### src/rtl/mem_responder.sv
// Memory-side responder: one read/write at a time against a word array,
// answered after a fixed wait-state latency with a one-cycle ack pulse.
module mem_responder #(
   parameter int DEPTH_WORDS = 64,
   parameter int LATENCY     = 3
) (
   input  logic        clk,
   input  logic        reset,
   input  logic        req,
   input  logic        we,
   input  logic [31:0] addr,
   input  logic [1:0]  size,
   input  logic [31:0] wdata,
   output logic [31:0] rdata,
   output logic        ack,
   output logic        busy,
   output logic        fault
);

   localparam int         AW       = (DEPTH_WORDS > 1) ? $clog2(DEPTH_WORDS) : 1;
   localparam logic [3:0] CNT_INIT = 4'(LATENCY - 1);

   typedef enum logic [1:0] {IDLE, WAIT, RESP} state_t;

   state_t      state_q;
   logic [3:0]  cnt_q;
   logic [31:0] mem_q [DEPTH_WORDS];

   // Request registers, captured on the accept edge.
   logic          we_q;
   logic          flt_q;
   logic [AW-1:0] idx_q;
   logic [1:0]    off_q;
   logic [1:0]    size_q;
   logic [31:0]   wdata_q;

   logic [31:0] rdata_q;
   logic        ack_q;
   logic        busy_q;
   logic        fault_q;

   logic        accept_fault_d;
   logic [31:0] cur_word_d;
   logic [31:0] lane_data_d;
   logic [31:0] wr_word_d;
   logic [31:0] rd_data_d;
   logic [3:0]  be_d;

   always_comb begin
      // NOTE: every always_comb output gets a default first so no path leaves it unassigned (no latch).
      accept_fault_d = 1'b0;
      case (size)
         2'b00:   accept_fault_d = 1'b0;
         2'b01:   accept_fault_d = addr[0];
         2'b10:   accept_fault_d = |addr[1:0];
         default: accept_fault_d = 1'b1;
      endcase
      if ({2'b00, addr[31:2]} >= 32'(DEPTH_WORDS)) accept_fault_d = 1'b1;
   end

   // Big-endian lanes: byte offset 0 sits in bits [31:24].
   always_comb begin
      cur_word_d  = mem_q[idx_q];
      be_d        = 4'b1111;
      lane_data_d = wdata_q;
      rd_data_d   = cur_word_d;
      case (size_q)
         2'b00: begin
            be_d        = 4'b1000 >> off_q;
            lane_data_d = {4{wdata_q[7:0]}};
            rd_data_d   = {24'b0, 8'(cur_word_d >> {~off_q, 3'b000})};
         end
         2'b01: begin
            be_d        = off_q[1] ? 4'b0011 : 4'b1100;
            lane_data_d = {2{wdata_q[15:0]}};
            rd_data_d   = {16'b0, (off_q[1] ? cur_word_d[15:0] : cur_word_d[31:16])};
         end
         default: ;
      endcase
      wr_word_d = cur_word_d;
      for (int b = 0; b < 4; b++) begin
         if (be_d[b]) wr_word_d[8*b +: 8] = lane_data_d[8*b +: 8];
      end
   end

   always_ff @(posedge clk) begin
      if (reset) begin
         state_q <= IDLE;
         cnt_q   <= '0;
         rdata_q <= '0;
         ack_q   <= 1'b0;
         busy_q  <= 1'b0;
         fault_q <= 1'b0;
         we_q    <= 1'b0;
         flt_q   <= 1'b0;
         idx_q   <= '0;
         off_q   <= '0;
         size_q  <= '0;
         wdata_q <= '0;
         // NOTE: the array is architecturally cleared by reset, so it is built from resettable flops.
         for (int i = 0; i < DEPTH_WORDS; i++) mem_q[i] <= '0;
      end else begin
         case (state_q)
            IDLE: begin
               ack_q   <= 1'b0;
               fault_q <= 1'b0;
               busy_q  <= 1'b0;
               if (req) begin
                  state_q <= WAIT;
                  busy_q  <= 1'b1;
                  we_q    <= we;
                  flt_q   <= accept_fault_d;
                  idx_q   <= addr[AW+1:2];
                  off_q   <= addr[1:0];
                  size_q  <= size;
                  wdata_q <= wdata;
                  // A rejected request answers one edge after accept.
                  cnt_q   <= accept_fault_d ? 4'd0 : CNT_INIT;
               end
            end
            WAIT: begin
               if (cnt_q == 4'd0) begin
                  state_q <= RESP;
                  ack_q   <= 1'b1;
                  fault_q <= flt_q;
                  rdata_q <= '0;
                  if (!flt_q) begin
                     if (we_q) mem_q[idx_q] <= wr_word_d;
                     else      rdata_q      <= rd_data_d;
                  end
               end else begin
                  cnt_q <= cnt_q - 4'd1;
               end
            end
            RESP: begin
               state_q <= IDLE;
               ack_q   <= 1'b0;
               fault_q <= 1'b0;
               busy_q  <= 1'b0;
            end
            default: state_q <= IDLE;
         endcase
      end
   end

   assign rdata = rdata_q;
   assign ack   = ack_q;
   assign busy  = busy_q;
   assign fault = fault_q;

endmodule

### config.mk
export PLATFORM = ihp-sg13g2
export DESIGN_NAME = mem_responder
export DESIGN_NICKNAME = d
export VERILOG_FILES = /design/src/rtl/mem_responder.sv
export SDC_FILE = /design/constraint.sdc
export NUM_CORES = 2
export LEC_CHECK = 0
export ABC_AREA = 1
export BUFFER_PORTS_ARGS = -buffer_cell sg13g2_buf_4
export CORE_ASPECT_RATIO = 0.7
export CORE_MARGIN = 24
export CORE_UTILIZATION = 68
export CTS_CLUSTER_SIZE = 8
export DETAILED_ROUTE_END_ITERATION = 6
export GPL_TIMING_DRIVEN = 0
export PLACE_DENSITY = 0.95
export REMOVE_ABC_BUFFERS = 1
export SLEW_MARGIN = 20
export SYNTH_ARGS = -nofsm -noshare
export SYNTH_HDL_FRONTEND = slang
export SYNTH_SLANG_ARGS = --single-unit
### constraint.sdc
create_clock -name clk -period 3.35 [get_ports clk]
set_input_delay 1.005 -clock clk [delete_from_list [all_inputs] [get_ports clk]]
set_output_delay 1.005 -clock clk [all_outputs]
set_load 0.02 [all_outputs]
==> Word level (Yosys, flattened, before mapping) <==
Memories as Yosys holds them, arrays and structs flattened. A register that Yosys moved wholly into a read port is not among the register bits.
Index checks and enable logic that the tools add are counted.
{ "totals": {"regBits": 85, "ramBits": 2048, "inputBits": 70, "out_inout_bits": 35, "wordCells": 80, "memories": 1} }
{ "op_classes": {"add_sub_neg": 1, "order_cmp": 1, "n_eq_ne": 8, "shift": 2, "muxes": 39, "n_bitwise": 1, "n_reduce_logical": 15} }
{ "memory_table": {"columns": ["name", "depth", "word_bits", "rd", "rd_ports_with_merged_regs", "wr", "line", "text"], "rows": [
  ["mem_q", 64, 32, 1, 1, 64, "27", "logic [31:0] mem_q [DEPTH_WORDS];"]
]} }
{ "ops": {"columns": ["operator", "n"], "rows": [
  ["$pmux 32 s2", 2],
  ["$mux 32", 3],
  ["$mux 8", 4],
  ["$reduce_or 32->1", 1],
  ["$shr 32x5->8", 1],
  ["$ge 30x7->1 const B", 1],
  ["$mux 6", 3],
  ["$mux 16", 1],
  ["$pmux 4 s2", 2],
  ["$mux 1", 13],
  ["$mux 4", 3],
  ["$reduce_and 2->1", 4],
  ["$eq 2x1->1 const B", 3],
  ["$logic_not 2->1", 3],
  ["$mux 2", 3],
  ["$ne 2x2->1 const B", 3],
  ["$pmux 1 s2", 3],
  ["$reduce_bool 2->1", 3],
  ["$eq 2x2->1 const B", 2],
  ["$logic_not 4->1", 1],
  ["$pmux 2 s2", 1],
  ["$reduce_or 2->1", 2],
  ["$shr 4x2->4 const A", 1],
  ["$sub 4x1->4 const B", 1],
  ["3 further kinds", 3]
]} }

==> Longest topological paths before layout <==
{ "logic_depth": {"word_depth": 8, "depth_mapped": 20, "mapped_depth_nobuf": 15} }

==> Worst setup path before layout <==
Ideal clock, no wire load.
{ "synth_path": {"kind": "input port to flip-flop", "from": "input reset", "to": "memory mem_q[59][13]", "t_arrival_ns": 1.952, "t_required_ns": 3.226, "setup_slack_ns": 1.275, "cell_stages": 12, "path_cell_list": "buf_2 > nor4_2 > nand2_2 > nor2_2 > inv_2 > buf_16 > nor2_2 > nor2_2 > buf_8 > buf_16 > nand2_1 > o21ai_1"} }
{ "synth_lines": {"columns": ["element", "line", "text"], "rows": [
  ["start, declared", "8", "input logic reset,"],
  ["end, declared", "27", null]
]} }

==> run summary <==
The share of final-layout standard cells stronger than drive strength 1 is 15.0%. The run gives 0.518 as the final weighted congestion of routability-driven global placement. The logs give 277 mm for the wire length on Metal2 and 17 for the maximum number of pins on one net before global-route repair. The maximum cell stage delay along the critical path was 0.33 ns. The final critical path takes up 118% of the cycle. The slowest cell on the critical path is nand3_1. The worst setup path is of the flop to flop kind. Cells fill 77.2% of the core in the end.

Clock tree skew after final layout: 0.0927 ns. The height of the chip was 515 um; the leakage power was 6660 nW. The synthesized netlist occupies a cell area of 212000 sq um. During I/O placement, the number of pins put on the boundary was 105.

For the relative max-transition margin, the log shows 64.2%. The maximum clock frequency is 253 MHz, and the mean instance size in the synthesized netlist is 16.9 sq um. The highest layer used for signal routing is Metal5.

STA classifies the critical path startpoint as a flop. The effective utilization at floorplan was 68.9%. In this run the worst hold path is classified as flop to flop. For this block, the via count after detailed routing is 139k.

The most frequent cell after synthesis is o21ai_1. The commonest cells after synthesis are o21ai_1, dfrbpq_1, nand2_1. Data on the critical path is required at its endpoint by 3.72 ns. In this run the core area contains 122 standard-cell rows. The number of register bits inferred by synthesis came out at 2139.

The logs give 4.33 ns for the arrival time reported for the critical path endpoint and 2 for the number of max-fanout violations in the final report. The number of hold buffers added after CTS was 0. The tool flagged a number of max-cap violations equal to 0. The routed design has 879 mm of wire.

The per-cell routed wire length works out to 55.3 um. For this run, the leading register cell type out of synthesis is dfrbpq_1. Traced cell by cell, the critical path runs through buf_4, buf_2, buf_1, buf_2, buf_1, a21oi_1, o21ai_1, nand3_1, a21oi_1, nand3b_1, nand3_1, nand3_1, o21ai_1, buf_8, buf_8, buf_8, buf_4, o21ai_1. The tools report the wire length on Metal3 as 284 mm.

Setup violations remaining at the end of the flow were counted as 2016. First-pass detailed-route iteration total: 7. The max-slew violation total from the final report is 0, and the number of global-route vias before repair is 118k. The via-per-instance ratio is 8.72. Leftover overflow at the end of global routing: 0.

Clock-pin slew was measured on the worst setup and hold paths at 0.03 ns. For the number of antenna violations at the first check in global routing, the log shows 1. Port buffering added 104 buffers.

Final count of hold timing violations: 0. The fill cell total of the finished layout is 9119, and the yosys synthesis warning count is 1. The width of the chip was 716 um; the number of instances in the synthesized netlist was 12.6k. After synthesis, the cell types taking the most area are dfrbpq_1, o21ai_1, nand2_1, buf_8, nand3_1. The area added between synthesis and finish is 12.0%, and the floorplan core area is 308000 sq um.

The worst setup path is captured at a flop. The total DRC errors in the routed layout is 898. CTS placed an instance of buf_16 at the clock tree root.

After synthesis, the largest area contributor takes up 49.4% of total cell area. The flow ran to the end, but the final reports show violations. The later pin in the worst-skew pair is clocked with a latency of 0.56 ns. Counting distinct cell types in the post-synthesis netlist gives 32.

Sequential cells were found to cover 49.4% of the synthesized design area. TritonCTS built the clock tree. The tree built by TritonCTS fans out to 2139 sinks.

The cell taking the most area after synthesis was dfrbpq_1. Detailed routing placed a total of 247 mm of wire on Metal4. The first global-routing pass estimated 1120 mm of wire.

Dividing total power by cell area gives a power density of 304 nW/um^2. The largest fanout of any net on the critical path is 8, and the residual antenna-violating net count after detailed routing is 0. The total die area is 369000 sq um.

At the pin with the least slew margin, the transition time is 0.899 ns. Across every metal layer, demand over resource in global routing totals 27.4%. Counting I/O delays and the setup requirement, the final critical path takes 3.96 ns. In this run, the number of DRC markers left after iteration 0 of detailed routing was 31.8k. Counting the buffers created by CTS gives 349. The flow inserted 0 tap cells. The final critical-path setup slack was -0.608 ns; the worst-case clock buffer depth was 4. For the maximum level of the CTS H-tree, the log shows 6. The final reports fail on DRC, fanout limit, setup timing.

Across the VDD grid, the largest voltage drop is 0.00953 V. Power comes to 0.0722 W. The wire-length estimate of the detail-placed layout is 476 mm. At the end of the flow, the number of nets in the layout was 15.9k.
-- registers in the layout (all words and copies together), names as in the netlist, named ones only --
| name | cells |
|---|---|
| cnt_q | 4 |
| flt_q | 1 |
| rdata | 32 |
| idx_q | 6 |
| mem_q | 2048 |
| state_q | 2 |
| off_q | 2 |
| fault | 1 |
| we_q | 1 |
| busy | 1 |
| size_q | 2 |
| wdata_q | 32 |
| ack | 1 |
-- worst paths after layout --
path	start	endpoint	slack [ns]	depth (start not counted)
worst max-delay path	flop	mem_q[29][6]$_SDFFCE_PN0P_	-0.61	18
worst min-delay path	mem_q[12][12]$_SDFFCE_PN0P_	mem_q[12][12]$_SDFFCE_PN0P_	0.29	2
worst max register to register	flop	mem_q[29][6]$_SDFFCE_PN0P_	-0.61	18
worst min register to register	mem_q[12][12]$_SDFFCE_PN0P_	mem_q[12][12]$_SDFFCE_PN0P_	0.29	2
-- per-stage QoR --
step | hold slack [ns] | cell area, sq um | setup slack [ns] | setup TNS (ns) | cells
global route | 0.294 | 238000 | -0.243 | -42.52 | 15900
detailed placement | 0.278 | 215000 | -2.33 | -3016.99 | 15400
floorplan | 0.266 | 200000 | -40.33 | - | 13500
CTS | 0.286 | 236000 | -0.00216 | -0.00216 | 15900
global placement | 0.273 | 202000 | -100.24 | - | 13600
finish | 0.287 | 238000 | -0.608 | -561.12 | 15900
-- worst max-delay path: cells and delay by family, from the launching register on --
family / cells / cell delay [ns]
buffers and inverters: 9 / 1.55
AND/OR/NAND/NOR: 4 / 0.81
AO/OA/AOI/OAI: 5 / 1.03
flip-flops: 1 / 0.26
-- routing by layer --
| layer | GRT usage (%) | vias up |
|---|---|---|
| Metal3 | 35.7 | 23400 |
| Metal2 | 55.2 | 59900 |
| Metal5 | 3.65 | - |
| Metal1 | - | 47500 |
| Metal4 | 18.3 | 7900 |
-- logic make-up after synthesis --
kind of cell,count (synthesis),synth area share (%)
other,1,0.00342
XOR/XNOR,1,0.00684
flip-flops,2139,49.4
AND/OR/NAND/NOR,5420,22.4
buffers and inverters,1893,14.7
AO/OA/AOI/OAI,3123,13.5
-- report_power, final --
group	switching, W	internal [W]
Sequential	0.000105	0.0347
Combinational	0.00841	0.00256
Clock	0.00961	0.0168
-- layout make-up --
class / instances / area, sq um / share of cell area [%]
Sequential cell: 2139 / 105000 / 44.1
Timing Repair Buffer: 2016 / 19300 / 8.14
Inverter: 666 / 4050 / 1.71
Clock buffer: 386 / 17500 / 7.37
Antenna cell: 7 / 38.1 / 0.0160
Multi-Input combinational cell: 8544 / 76300 / 32.1
Tie cell: 2139 / 15500 / 6.53
-- what timing repair did --
item	in CTS	in global routing
endpoints found under the setup margin	2080	1824
resized for setup	674	339
pin swaps	110	117
setup buffers	75	38
-- layout by cell type (no fill, tap or decap), drive strengths merged, types with 8 or more instances in the layout --
cell type	synthesis	routed
nand3b	117	117
dfrbpq	2139	2139
o21ai	2466	2466
buf	1227	2402
nand3	1232	1232
a21o	20	20
inv	666	666
nor4	9	9
nand2b	508	508
nor2	422	422
a21oi	629	629
tiehi	1	2139
nand2	3044	3044
a221oi	8	8
nor3	60	60
nor2b	21	21
No activity file was read; power rests on OpenSTA's default activity.
